[config.mk]
export PLATFORM = ihp-sg13g2
export DESIGN_NAME = sysid_reader
export DESIGN_NICKNAME = d
export VERILOG_FILES = /design/src/rtl/sysid_reader.sv
export SDC_FILE = /design/constraint.sdc
export NUM_CORES = 1
export LEC_CHECK = 0
export ABC_AREA = 1
export BUFFER_PORTS_ARGS = -buffer_cell sg13g2_buf_2
export CAP_MARGIN = 20
export CORE_UTILIZATION = 52
export DETAILED_ROUTE_END_ITERATION = 12
export HOLD_SLACK_MARGIN = 0.15
export PLACE_DENSITY = 0.81
export SYNTH_ARGS = -nofsm -noshare
export SYNTH_HDL_FRONTEND = slang
export SYNTH_SLANG_ARGS = --single-unit
[constraint.sdc]
create_clock -name clock -period 1.08 [get_ports clock]
set_input_delay 0.054 -clock clock [delete_from_list [all_inputs] [get_ports clock]]
set_output_delay 0.054 -clock clock [all_outputs]
set_load 0.1 [all_outputs]
[src/rtl/sysid_reader.sv]
// sysid_reader: Avalon-MM read master that checks the system-ID and timestamp words against build constants
module sysid_reader #(
  parameter logic [31:0] EXPECTED_ID    = 32'h0400_0000,
  parameter logic [31:0] EXPECTED_TS    = 32'h5446_27C2,
  parameter int          TIMEOUT_CYCLES = 255
) (
  input  logic        clock,
  input  logic        reset,
  input  logic        start,
  output logic        avm_address,
  output logic        avm_read,
  input  logic        avm_waitrequest,
  input  logic [31:0] avm_readdata,
  input  logic        avm_readdatavalid,
  output logic        busy,
  output logic        done,
  output logic [31:0] id_value,
  output logic [31:0] ts_value,
  output logic        id_match,
  output logic        ts_match,
  output logic        timeout
);
  localparam int CW = $clog2(TIMEOUT_CYCLES + 1);
  typedef enum logic [2:0] {IDLE, RD_ID, WAIT_ID, RD_TS, WAIT_TS, DONE} state_t;
  state_t state_q, state_d;
  logic [CW-1:0] cnt_q, cnt_d;
  logic [31:0] id_value_q, id_value_d, ts_value_q, ts_value_d;
  logic id_match_q, id_match_d, ts_match_q, ts_match_d, timeout_q, timeout_d;
  logic avm_read_q, avm_read_d, avm_address_q, avm_address_d, busy_q, busy_d, done_q, done_d;
  logic accept, active, rvalid, last;
  assign avm_address = avm_address_q;
  assign avm_read    = avm_read_q;
  assign busy        = busy_q;
  assign done        = done_q;
  assign id_value    = id_value_q;
  assign ts_value    = ts_value_q;
  assign id_match    = id_match_q;
  assign ts_match    = ts_match_q;
  assign timeout     = timeout_q;
  // Next-state, capture and timeout logic; bus strobes are registered from the next state so they never glitch
  always_comb begin
    state_d    = state_q;
    cnt_d      = cnt_q;
    id_value_d = id_value_q;
    ts_value_d = ts_value_q;
    id_match_d = id_match_q;
    ts_match_d = ts_match_q;
    timeout_d  = timeout_q;
    accept = (state_q == RD_ID || state_q == RD_TS) && !avm_waitrequest;
    active = state_q inside {RD_ID, WAIT_ID, RD_TS, WAIT_TS};
    rvalid = (state_q == WAIT_ID || state_q == WAIT_TS) && avm_readdatavalid;
    last   = cnt_q >= CW'(TIMEOUT_CYCLES - 1);
    if (active) cnt_d = (cnt_q == CW'(TIMEOUT_CYCLES)) ? cnt_q : cnt_q + 1'b1;
    case (state_q)
      IDLE: if (start) begin
        state_d    = RD_ID;
        cnt_d      = '0;
        id_match_d = 1'b0;
        ts_match_d = 1'b0;
        timeout_d  = 1'b0;
      end
      RD_ID:   if (accept) state_d = WAIT_ID;
      WAIT_ID: if (rvalid) begin
        id_value_d = avm_readdata;
        id_match_d = avm_readdata == EXPECTED_ID;
        state_d    = RD_TS;
        cnt_d      = '0;
      end
      RD_TS:   if (accept) state_d = WAIT_TS;
      WAIT_TS: if (rvalid) begin
        ts_value_d = avm_readdata;
        ts_match_d = avm_readdata == EXPECTED_TS;
        state_d    = DONE;
      end
      DONE:    state_d = IDLE;
      default: state_d = IDLE;
    endcase
    if (active && last && !rvalid) begin
      state_d    = DONE;
      timeout_d  = 1'b1;
      id_match_d = 1'b0;
      ts_match_d = 1'b0;
    end
    avm_read_d    = state_d == RD_ID || state_d == RD_TS;
    avm_address_d = state_d == RD_TS;
    busy_d        = state_d != IDLE;
    done_d        = state_d == DONE;
  end
  // State and output registers with synchronous reset
  always_ff @(posedge clock) begin
    if (reset) begin
      state_q       <= IDLE;
      cnt_q         <= '0;
      id_value_q    <= '0;
      ts_value_q    <= '0;
      id_match_q    <= 1'b0;
      ts_match_q    <= 1'b0;
      timeout_q     <= 1'b0;
      avm_read_q    <= 1'b0;
      avm_address_q <= 1'b0;
      busy_q        <= 1'b0;
      done_q        <= 1'b0;
    end else begin
      state_q       <= state_d;
      cnt_q         <= cnt_d;
      id_value_q    <= id_value_d;
      ts_value_q    <= ts_value_d;
      id_match_q    <= id_match_d;
      ts_match_q    <= ts_match_d;
      timeout_q     <= timeout_d;
      avm_read_q    <= avm_read_d;
      avm_address_q <= avm_address_d;
      busy_q        <= busy_d;
      done_q        <= done_d;
    end
  end
endmodule

## Yosys cells after proc, flatten, opt, wreduce, memory -nomap -nowiden

Index checks and enable logic that the tools add are counted.

| word-level totals | value |
|---|---|
| bits in registers | 82 |
| latch bits | 0 |
| RAM bits | 0 |
| memory bits (read-only) | 0 |
| input bits | 37 |
| memories kept | 0 |

| cells by class | value |
|---|---|
| $add $sub $neg | 1 |
| multiply operators | 0 |
| div/mod/pow operators | 0 |
| magnitude comparators | 1 |
| equal/unequal tests | 13 |
| shift operators | 0 |
| muxes and demuxes | 19 |
| bitwise operators | 0 |
| reduce and logical (&&, ||, !) cells | 22 |

Operator list:

| cell | number |
|---|---|
| 32-bit by 27-bit == test with 1-bit output (second input constant) | 1 |
| 32-bit by 31-bit == test with 1-bit output (second input constant) | 1 |
| 8-bit 2-to-1 mux | 4 |
| 3-bit 2-to-1 mux | 6 |
| 8-bit one-hot mux with 2 select lines | 1 |
| 3-bit one-hot mux with 5 select lines | 1 |
| 3-bit by 2-bit == test with 1-bit output (second input constant) | 3 |
| 8-bit by 1-bit adder with 8-bit output (second input constant) | 1 |
| 8-bit == test (second input constant) | 1 |
| 8-bit greater-or-equal comparator (second input constant) | 1 |
| 2-bit nonzero test | 4 |
| 3-bit by 1-bit == test with 1-bit output (second input constant) | 2 |
| 3-bit == test (second input constant) | 2 |
| 2-bit != test (second input constant) | 3 |
| 2-bit AND reduction | 3 |
| 3-bit AND reduction | 2 |
| 1-bit 2-to-1 mux | 5 |
| 1-bit logical AND | 4 |
| 1-bit one-hot mux with 2 select lines | 2 |
| 4-bit nonzero test | 1 |
| 3-bit logical NOT | 1 |
| 1-bit logical OR | 3 |
| 3-bit nonzero test | 1 |
| 1-bit logical NOT | 2 |
| 2-bit OR reduction | 1 |

## Longest topological paths before layout

Gate-level depths: netlist (run 1).

| depth | value |
|---|---|
| word-level depth | 8 |
| depth in mapped cells | 9 |
| mapped depth without buffers | 9 |

## Least setup slack after synthesis (run 1)

OpenSTA, ideal clock, no wires.

| path | value |
|---|---|
| kind | register to register |
| start point | register cnt_q[4] |
| end point | register done_q (netlist: done) |
| data arrival time | 0.856 ns |
| data required time | 0.958 ns |
| slack | 0.102 ns |
| stages on the path, launching flop included | 9 |
| buffers on the path | 0 |
| period minus slack after synthesis | 0.978 ns |
| path through | dfrbpq_1 -> nand2_2 -> nor2b_2 -> nand2_2 -> nor2_2 -> nand4_1 -> nand2_1 -> nand2_2 -> nor2_1 |

| between the ends | value |
|---|---|
| word-level cells in the longest chain between the ends | 5 |

Ends and longest elaborated chain:

| what | line | RTL |
|---|---|---|
| start: declaration | 26 | `logic [CW-1:0] cnt_q, cnt_d;` |
| start signal: assignment | 105 | `cnt_q <= cnt_d;` |
| 8-bit greater-or-equal comparator | 52 | `last = cnt_q >= CW'(TIMEOUT_CYCLES - 1);` |
| 1-bit logical AND (2 in series) | 78 | `if (active && last && !rvalid) begin` |
| 3-bit 2-to-1 mux | 78 |  |
| 3-bit == test | 87 | `done_d = state_d == DONE;` |
| end signal: assignment | 114 | `done_q <= done_d;` |
| end: declaration | 29 | `logic avm_read_q, avm_read_d, avm_address_q, avm_address_d, busy_q, busy_d, done_q, done_d;` |

No other way between the ends.
A chain may end at the register's enable or synchronous reset.

## Worst setup path in the final report (run 1)

| path | value |
|---|---|
| start point | register state_q[0] |
| end point | register cnt_q[6] |

| between the ends | value |
|---|---|
| word-level cells in the longest chain between the ends | 5 |
| elaborated cells between the ends (all ways) | 12 |

Ends and longest elaborated chain:

| what | line | RTL |
|---|---|---|
| start: declaration | 25 | `state_t state_q, state_d;` |
| start signal: assignment | 104 | `state_q <= state_d;` |
| 3-bit by 1-bit == test with 1-bit output (tied with other cells) | 50 | `active = state_q inside {RD_ID, WAIT_ID, RD_TS, WAIT_TS};` |
| 4-bit nonzero test / 1-bit logical OR (equally long branches) | 50, 51 |  |
| 8-bit 2-to-1 mux / 1-bit logical AND (equally long branches) | 53, 51 |  |
| 8-bit 2-to-1 mux, on equally long branches | 63, 55 |  |
| 8-bit one-hot mux with 2 select lines * | 54 | `case (state_q)` |

Mark *: on every way between the ends. The rest lies on a longest branch, timed or not.

==> results of run 1 <==
## power by group through the flow
stage          Sequential (mW)  Combinational (mW)  Clock [mW]
2_1_floorplan             4.54               0.180           0
3_3_place_gp              4.29               0.605           0
3_5_place_dp              4.30               0.617           0
4_1_cts                   4.25               0.700        1.99
5_1_grt                   4.26               0.772        2.11
6_report                  4.26               0.727        1.96
## layer usage
metal,part of all wire,global-route usage
Metal2,0.56,0.275
Metal3,0.39,0.134
Metal4,0.051,0.00561
Metal5,0.0014,0
## final cells by class
| type | count | area share |
|---|---|---|
| Clock inverter | 14 | 0.00796 |
| Multi-Input combinational cell | 220 | 0.215 |
| Clock buffer | 17 | 0.0409 |
| Tie cell | 82 | 0.0622 |
| Timing Repair Buffer | 199 | 0.224 |
| Inverter | 50 | 0.0296 |
| Sequential cell | 82 | 0.420 |
## cell families after synthesis
logic type | after synthesis | synth area share
AOI/OAI and AO/OA | 141 | 0.198
DFF | 82 | 0.622
and+or+nand+nor | 76 | 0.104
buffers and inverters | 69 | 0.0677
xor gates and xnor gates | 3 | 0.00674
other | 1 | 0.00112
## flip-flops by register name (all words and copies together), names as in the netlist
signal,count
avm_address,1
id_match,1
id_value,32
cnt_q,8
ts_match,1
timeout,1
busy,1
ts_value,32
avm_read,1
state_q,3
done,1
## stage by stage
stage               cells  cell area [um2]  power (mW)   util  setup slack (ns)
detailed placement    591             8360        4.91  0.688          -0.00303
floorplan             453             7050        4.72      -             0.102
CTS                   658             9430        6.94  0.776            0.0118
global placement      591             8360        4.90  0.688            0.0504
global route          664             9570        7.14  0.788           -0.0567
finish                664             9570        6.94  0.788            0.0330
## path summary, 6_finish.rpt
check	to	slack, ns	depth (start not counted)
max reg2reg	cnt_q[6]	0.03	6
min	timeout	0.25	3
max	cnt_q[6]	0.03	6
min reg2reg	ts_value[17]	0.29	2
## cells in the final DEF, fill, tap and decap left out, types with 6 or more instances in the layout
cell and count:
nand2_1 10, o21ai_1 65, buf_2 116, nor4_1 7, nand3_1 6, tiehi 82, nand2_2 10, dfrbpq_1 80
buf_1 33, nor2_1 14, a21oi_1 73, inv_1 60, buf_4 8, buf_8 23, dlygate4sd3_1 36
## tightest hold or removal path, delay by kind of cell
kind	cells	cell delay (ns)
buffers and inverters	2	0.45
AOI/OAI and AO/OA	1	0.04
## repair_timing
action,4_1_cts,5_1_grt
endpoints found under the setup margin,8,65
resized for setup,3,28
cloned,0,0
hold endpoints to repair,82,0
setup buffers,0,6
pin swaps,0,12
hold buffers,36,0
==> results by group, run 1 <==
Outcome
  – Run status: complete, but fails checks
  – Violations in the final reports: max-fanout violations

Power and ir drop
  – Combinational Power Share: 0.105
  – Standby leakage power: 235 nW
  – Total power density per cell area: ~730 mW/mm2
  – Net switching power of the design: approximately 1.3 mW
  – Switching power as a share of total power: 0.192
  – Worst vdd ir: between 0.01 and 0.015 V
  – Internal power contribution: around 5.6 mW
  – Clock network power share: 0.282
  – Sequential share of power: 0.613

Route
  – Metal3 routed WL: between 5 and 6 mm
  – Routed vias/inst: approximately 5.3
  – DR pass1 iterations: 4
  – Count of routing violations after the opening detailed-route iteration: 221
  – DR vias: 3516
  – Detail Route Antenna Nets: 0
  – Wirelength, routed: 15.4 mm
  – Routed length per placed instance: approximately 23 um
  – Routed Metal2 length: just under 9 mm
  – Drc violations: 0
  – Sum of Metal4 wire segment lengths after detailed routing: between 700 and 800 um

Hold path
  – Min-delay worst type: input pin to flip-flop
  – Start point of the worst min-delay path: reset

Synthesis
  – Register area share after synthesis: 0.622
  – Cell with the most instances after synthesis: dfrbpq_1
  – Yosys reg bits: 82
  – Cell count after synthesis: ~370
  – Area share of the leading cell type in the synthesized netlist: 0.622
  – Dominant cell type by area after synthesis: dfrbpq_1
  – Combined area of all synthesized cells: 0.00646 mm2
  – Top post-synthesis cells by area: dfrbpq_1, a21oi_1, o21ai_1
  – Distinct cells, synth: 22
  – Top cells by instance count after synthesis: dfrbpq_1, a21oi_1, o21ai_1
  – Primary flip-flop cell chosen by synthesis mapping: dfrbpq_1
  – Warning count from the yosys run: 1
  – Avg Inst Size Synth: between 15 and 20 um2

Place
  – Post-detail-place hpwl: 11.6 mm
  – Routability-driven placement congestion ratio: roughly 0.56
  – Number of buffers added on ports: 107

Setup path
  – Launching instance or port of the critical path: state_q[0]
  – Reg2Reg Launch Point: state_q[0]
  – Cell family with most CP delay: simple AND/OR/NAND/NOR gates
  – Type of element launching the critical path: flip-flop
  – Type of the worst setup path: flip-flop to flip-flop
  – Data required time at the worst endpoint: about 1.3 ns
  – Kind of end point of the critical path: flip-flop
  – Worst path slowest cell: dfrbpq_2
  – List of cells traversed by the critical path: nor2_2 > xnor2_1 > nand2_2 > nor2_2 > a21oi_1 > nor3_2
  – Critical path's largest stage delay: ~0.2 ns
  – Arrival time at the worst endpoint: 1.25 ns
  – Most repeated library cell on the critical path: nor2_2
  – Buffers & Inverters on Critical Path: 0
  – Largest fanout on the critical path: 5

Global routing
  – GRT overflow: 0
  – First-pass GRT wire length: 23.6 mm
  – Number of global-route vias before repair: 3518
  – Pin count of the biggest net entering global routing: 17
  – Initial antenna violation count: 0
  – GR Util All Layers: 0.0992

Floorplanning
  – Starting density of the core: 0.531
  – Horizontal die dimension: between 100 and 150 um
  – Total number of placement rows: 29
  – Floorplan Core Area: roughly 0.012 mm2
  – Number of tap instances: 0
  – I/O pin count: roughly 110
  – Die outline area: between 0.02 and 0.025 mm2
  – Die boundary height: between 100 and 150 um

Timing
  – Setup Viol. Count Final: 0
  – Setup Total Neg Slack: 0 ns
  – Number of max-fanout violations in the final report: 1
  – Transition time at the pin with the least slew margin: roughly 0.26 ns
  – Headroom to the max-slew limit: 0.896
  – Number of failing hold endpoints at the final stage: 0
  – Hold slack: about 0.25 ns
  – Max Freq: ~0.96 GHz
  – Final number of max-transition violations: 0
  – Shortest clock period the worst path allows after layout: 1.05 ns
  – RSZ-0062 raised after global routing: yes
  – Clock Skews: between 0.003 and 0.004 ns
  – Part of the cycle the worst path needs: 0.969

Clock tree
  – CTS tree: built
  – Number of sinks on the clock net: 82
  – CTS H-tree lvls: 4
  – Total CTS buffers: 17
  – Clock slew at reported path FFs: around 0.030 ns
  – Insertion delay of the later-clocked pin in the worst-skew pair: around 0.33 ns
  – Clock buffer depth: 2
  – Buffer type at the clock tree root: buf_4

Job
  – Max_cap viols: 0

Layout
  – Final nets: slightly below 700
  – Fillcell total: 501
  – Sequential standard cell area: 0.00402 mm2
  – Inserted Diodes: 0
  – Signed area change from the synthesized netlist to the final layout: 48.3%
  – Area of combinational cells with multiple inputs: 0.00206 mm2
  – Share of cells above drive strength 1: 0.265
(Power assumes the default switching activity.)
==> inputs of run 2 (changes only) <==
Settings changed: MAX_ROUTING_LAYER set to Metal4, PLACE_DENSITY 0.81 to 0.9.
==> run 2 against run 1 <==
- sequential power barely moved
- via count grew 14%
- combinational power rose by 10%
- first-iteration DRC count is 62% higher
- sequential share of layout area decreased by 2.3 points
- clock power rose by 3%
- fmax decreased by 13%
- flip-flop and latch count stayed put
- global-route usage rose by 4.3 points
- final area grew 5.8%
- non-clock buffer count rose by 11
- the flow finishes with violations (max-fanout violations, negative setup slack)
- utilization rose by 4.6 points
- largest cell class unchanged
- critical endpoint is now ts_value[10]
==> results by group, run 2 (synthesis results as in run 1) <==
Floorplanning
  – I/O pin count: around 110
  – Horizontal die dimension: roughly 150 um
  – Die outline area: roughly 0.021 mm2
  – Number of tap instances: 0
  – Die boundary height: roughly 150 um
  – Floorplan Core Area: about 0.012 mm2
  – Starting density of the core: 0.531
  – Total number of placement rows: 29

Global routing
  – Number of global-route vias before repair: 3661
  – GRT overflow: 0
  – First-pass GRT wire length: between 20 and 25 mm
  – Initial antenna violation count: 0
  – Pin count of the biggest net entering global routing: 17
  – GR Util All Layers: 0.143

Outcome
  – Violations in the final reports: max-fanout violations, negative setup slack
  – Run status: complete, but fails checks

Layout
  – Most frequent cells in the layout: buf_2, tiehi, dfrbpq_1, a21oi_1, o21ai_1
  – Share of cells above drive strength 1: 0.293
  – Final non-filler cell area: about 0.010 mm2
  – Area of combinational cells with multiple inputs: 0.00213 mm2
  – Most frequent standard cell in the layout excluding fill and tap cells: buf_2
  – Fillcell total: between 300 and 400
  – Inserted Diodes: 0
  – Sequential standard cell area: about 0.0040 mm2
  – Final nets: 700
  – Signed area change from the synthesized netlist to the final layout: 56.8%

Setup path
  – Largest fanout on the critical path: 8
  – Kind of end point of the critical path: flip-flop
  – Launching instance or port of the critical path: state_q[1]
  – List of cells traversed by the critical path: nor2_2 > buf_1 > nand2_2 > inv_2 > nand2_2 > inv_4 > buf_16 > buf_16 > o21ai_1 > a21oi_2
  – Reg2Reg Launch Point: state_q[1]
  – Type of the worst setup path: flip-flop to flip-flop
  – Arrival time at the worst endpoint: 1.40 ns
  – Type of element launching the critical path: flip-flop
  – Data required time at the worst endpoint: approximately 1.3 ns
  – Worst path slowest cell: dfrbpq_2
  – Critical path's largest stage delay: around 0.20 ns

Timing
  – Shortest clock period the worst path allows after layout: 1.21 ns
  – Setup Total Neg Slack: -2.97 ns
  – Part of the cycle the worst path needs: 1.12
  – Number of max-fanout violations in the final report: 1
  – Max Freq: 0.828 GHz
  – Setup Viol. Count Final: 50
  – Transition time at the pin with the least slew margin: 0.248 ns
  – RSZ-0062 raised after global routing: yes
  – Slack of the critical path: -0.128 ns
  – Clock Skews: ~0.0049 ns
  – Headroom to the max-slew limit: 0.901
  – Hold slack: about 0.28 ns
  – Final number of max-transition violations: 0
  – Number of failing hold endpoints at the final stage: 0

Route
  – Wirelength, routed: between 15 and 20 mm
  – Drc violations: 0
  – Sum of Metal4 wire segment lengths after detailed routing: a little over 2 mm
  – Count of routing violations after the opening detailed-route iteration: about 360
  – DR vias: 3996
  – DR pass1 iterations: 5
  – Metal3 routed WL: just under 7 mm
  – Detail Route Antenna Nets: 0
  – Routed vias/inst: roughly 5.9
  – Routed Metal2 length: 10.0 mm
  – Routed length per placed instance: between 20 and 30 um

Place
  – Routability-driven placement congestion ratio: 0.693
  – DP Area: between 0.008 and 0.009 mm2
  – Post-detail-place hpwl: 11.8 mm
  – Minimum setup slack after placement: -0.139 ns
  – Number of buffers added on ports: roughly 110

Power and ir drop
  – Total power density per cell area: about 700 mW/mm2
  – Standby leakage power: 237 nW
  – Worst vdd ir: approximately 0.018 V
  – Post-layout power: a little over 7 mW

Clock tree
  – CTS H-tree lvls: 4
  – Total CTS buffers: 17
  – Insertion delay of the later-clocked pin in the worst-skew pair: ~0.33 ns
  – Clock slew at reported path FFs: ~0.04 ns
  – Clock buffer depth: 2
  – Number of sinks on the clock net: 82
  – CTS tree: built
  – Buffer type at the clock tree root: buf_4

Hold path
  – Start point of the worst min-delay path: reset
  – Min-delay worst type: input pin to flip-flop

Job
  – Max_cap viols: 0
==> run 2: cell count changes in the layout (fill, tap and decap cells not counted), sizes merged <==
| cell | before | now |
|---|---|---|
| buf | 180 | 191 |
==> run 2: final timing paths <==
path,endpoint,slack [ns],depth (start not counted)
max,ts_value[10],-0.13,10
min,timeout,0.28,3
max reg2reg,ts_value[10],-0.13,10
min reg2reg,id_value[17],0.30,2
==> run 2: stage by stage <==
step                       util  std cells
after global routing      0.833        675
after CTS                 0.786        668
after floorplan               -        453
after global placement    0.692        594
final                     0.833        675
after detailed placement  0.692        594
==> run 2: what timing repair did <==
item / in CTS / in global routing
pin swaps: 3 / 16
setup buffers: 7 / 8
gates resized for setup: 9 / 67
hold buffers: 36 / 0
hold endpoints to repair: 82 / 0
endpoints found under the setup margin: 48 / 67
==> run 2: final cells by class <==
cell class              count  area share
repair buffers            210       0.260
clock buffers              17      0.0387
inverters                  50      0.0283
clock inverters            14     0.00752
tie cells                  82      0.0588
flip-flops and latches     82       0.397
multi-input cells         220       0.210
==> run 2: per-layer routing <==
metal,global-route usage,share of wire
Metal5,-,0
Metal3,0.136,0.37
Metal2,0.283,0.53
Metal4,0.0117,0.11
==> run 2: power by group <==
part           total [mW]  internal [mW]  switching (mW)
combinational       0.800          0.265           0.535
clock                2.02           1.15           0.863
sequential           4.26           4.22          0.0362
==> run 2: critical path, delay by kind of cell, from the launching register on <==
kind	cells	cell delay [ns]
buffers and inverters	5	0.40
AND/OR/NAND/NOR	3	0.26
flip-flops	1	0.20
AO/OA/AOI/OAI	2	0.20
==> inputs of run 3 (changes only) <==
Settings changed: CORE_UTILIZATION 52 to 54, CTS_BUF_LIST set to sg13g2_buf_8, PLACE_DENSITY 0.9 to 0.93.
==> run 3 against run 2 <==
- the run still ends with max-fanout violations, negative setup slack unresolved
- sequential share of layout area is 1.7 points higher
- register-to-register slack gained 0.04 ns
- critical path type unchanged
- largest power group unchanged
- first-iteration DRC count grew 30%
- final area fell by 4.1%
- global-route usage is 2.1 points higher
- flip-flop and latch count unchanged
- critical endpoint is now cnt_q[3]
- cell count is 0.59% lower
- sequential power about the same
==> results by group, run 3 (synthesis results as in run 1) <==
Route
  – Drc violations: 0
  – Wirelength, routed: between 15 and 20 mm
  – Count of routing violations after the opening detailed-route iteration: between 400 and 500
  – Detail Route Antenna Nets: 0
  – DR vias: 4032
  – Routed length per placed instance: just under 30 um
  – Routed vias/inst: approximately 6
  – DR pass1 iterations: 5

Timing
  – Max Freq: approximately 0.86 GHz
  – Slack of the critical path: -0.0849 ns
  – Number of failing hold endpoints at the final stage: 0
  – Transition time at the pin with the least slew margin: ~0.24 ns
  – Number of max-fanout violations in the final report: 1
  – Setup Total Neg Slack: -0.345 ns
  – Headroom to the max-slew limit: 0.904
  – Setup Viol. Count Final: 18
  – Shortest clock period the worst path allows after layout: around 1.2 ns
  – Clock Skews: approximately 0.0047 ns
  – Part of the cycle the worst path needs: 1.08
  – Final number of max-transition violations: 0
  – RSZ-0062 raised after global routing: yes
  – Hold slack: approximately 0.17 ns

Hold path
  – Min-delay worst type: input pin to flip-flop

Layout
  – Fillcell total: about 360
  – Final non-filler cell area: between 0.009 and 0.01 mm2
  – Signed area change from the synthesized netlist to the final layout: 50.5%
  – Finished Layout Cells: between 600 and 700
  – Share of cells above drive strength 1: 0.283
  – Inserted Diodes: 0
  – Final nets: 696
  – Most frequent cells in the layout: buf_2, tiehi, dfrbpq_1, a21oi_1, o21ai_1
  – Core occupancy in the finished layout: 0.843
  – Most frequent standard cell in the layout excluding fill and tap cells: buf_2
  – Sequential standard cell area: ~0.004 mm2
  – Area of combinational cells with multiple inputs: roughly 0.0021 mm2

Global routing
  – First-pass GRT wire length: 27.2 mm
  – GR Util All Layers: 0.164
  – Number of global-route vias before repair: roughly 3.8k
  – Initial antenna violation count: 0
  – GRT overflow: 0
  – Pin count of the biggest net entering global routing: 17

Place
  – Number of buffers added on ports: 107
  – DP Area: 0.00835 mm2
  – Minimum setup slack after placement: -0.102 ns
  – Placed Cells: 593
  – Post-detail-place hpwl: approximately 12 mm
  – Routability-driven placement congestion ratio: between 0.6 and 0.7

Floorplanning
  – Die outline area: about 0.021 mm2
  – I/O pin count: between 100 and 150
  – Number of tap instances: 0
  – Total number of placement rows: 28
  – Horizontal die dimension: between 100 and 150 um
  – Starting density of the core: 0.560
  – Floorplan Core Area: 0.0115 mm2
  – Die boundary height: around 140 um

Setup path
  – Largest fanout on the critical path: 4
  – Worst path slowest cell: dfrbpq_2
  – Arrival time at the worst endpoint: about 1.3 ns
  – List of cells traversed by the critical path: nor2_2 > xnor2_1 > nand2_2 > inv_2 > nand2_2 > nor2_1 > nor2_1 > nor3_1
  – Buffers & Inverters on Critical Path: 1
  – Type of the worst setup path: flip-flop to flip-flop
  – Kind of end point of the critical path: flip-flop
  – Data required time at the worst endpoint: ~1.2 ns
  – Cell family with most CP delay: simple AND/OR/NAND/NOR gates
  – Critical path's largest stage delay: ~0.20 ns
  – Type of element launching the critical path: flip-flop

Clock tree
  – Total CTS buffers: 17
  – Insertion delay of the later-clocked pin in the worst-skew pair: around 0.23 ns
  – Number of sinks on the clock net: between 80 and 90
  – CTS tree: built
  – Buffer type at the clock tree root: buf_8
  – CTS H-tree lvls: 4
  – Clock buffer depth: 2
  – Clock slew at reported path FFs: 0.03 ns

Power and ir drop
  – Worst vdd ir: between 0.008 and 0.009 V
  – Total power density per cell area: between 700 and 800 mW/mm2
  – Post-layout power: between 7 and 8 mW
  – Standby leakage power: ~210 nW

Outcome
  – Run status: complete, but fails checks
  – Violations in the final reports: max-fanout violations, negative setup slack

Job
  – Max_cap viols: 0
run 3: changes by cell type in the layout (fill, tap and decap cells not counted), moves of 3 or more:
cell | previous run | this run
nor4_1 | 6 | 3
buf_2 | 113 | 117
buf_1 | 34 | 39
nand2_2 | 13 | 10
buf_8 | 34 | 25
buf_4 | 3 | 8
buf_16 | 7 | 0
nor4_2 | 1 | 4
nand2_1 | 7 | 10
run 3: layer usage:
| layer | vias up | GRT usage | routed length (um) |
|---|---|---|---|
| Metal5 | - | - | 0 |
| Metal4 | 0 | 0.0156 | 2540 |
| Metal3 | 331 | 0.149 | 7180 |
| Metal2 | 1870 | 0.332 | 9960 |
| Metal1 | 1831 | - | - |
run 3: report_power, final:
group	internal (mW)	switching (mW)	total [mW]
sequential	4.23	0.0351	4.26
clock	1.19	0.862	2.05
combinational	0.237	0.540	0.777
run 3: final timing paths:
check                                  start            to  slack [ns]  cells after the start
worst max-delay path              state_q[0]      cnt_q[3]       -0.08                      8
worst min-delay path                   start       timeout        0.17                      4
worst max register to register    state_q[0]      cnt_q[3]       -0.08                      8
worst min register to register  ts_value[17]  ts_value[17]        0.29                      2
run 3: final cells by class:
type / instances / share of cell area
tie cells: 82 / 0.0613
clock inverters: 14 / 0.00784
inverters: 50 / 0.0299
repair buffers: 206 / 0.227
multi-input cells: 220 / 0.219
clock buffers: 17 / 0.0413
flip-flops and latches: 82 / 0.414
run 3: what timing repair did:
item / 4_1_cts / 5_1_grt
setup endpoints to repair: 62 / 74
hold buffers: 34 / 0
pin swaps: 3 / 16
hold endpoints to repair: 69 / 0
gates cloned: 0 / 0
gates resized for setup: 9 / 45
setup buffers: 3 / 11
run 3: worst reg2reg max path, stage delays in order (launching register included):
cell	delay [ns]
dfrbpq_2	0.20
nor2_2	0.09
xnor2_1	0.18
nand2_2	0.14
inv_2	0.06
nand2_2	0.09
nor2_1	0.10
nor2_1	0.07
nor3_1	0.09
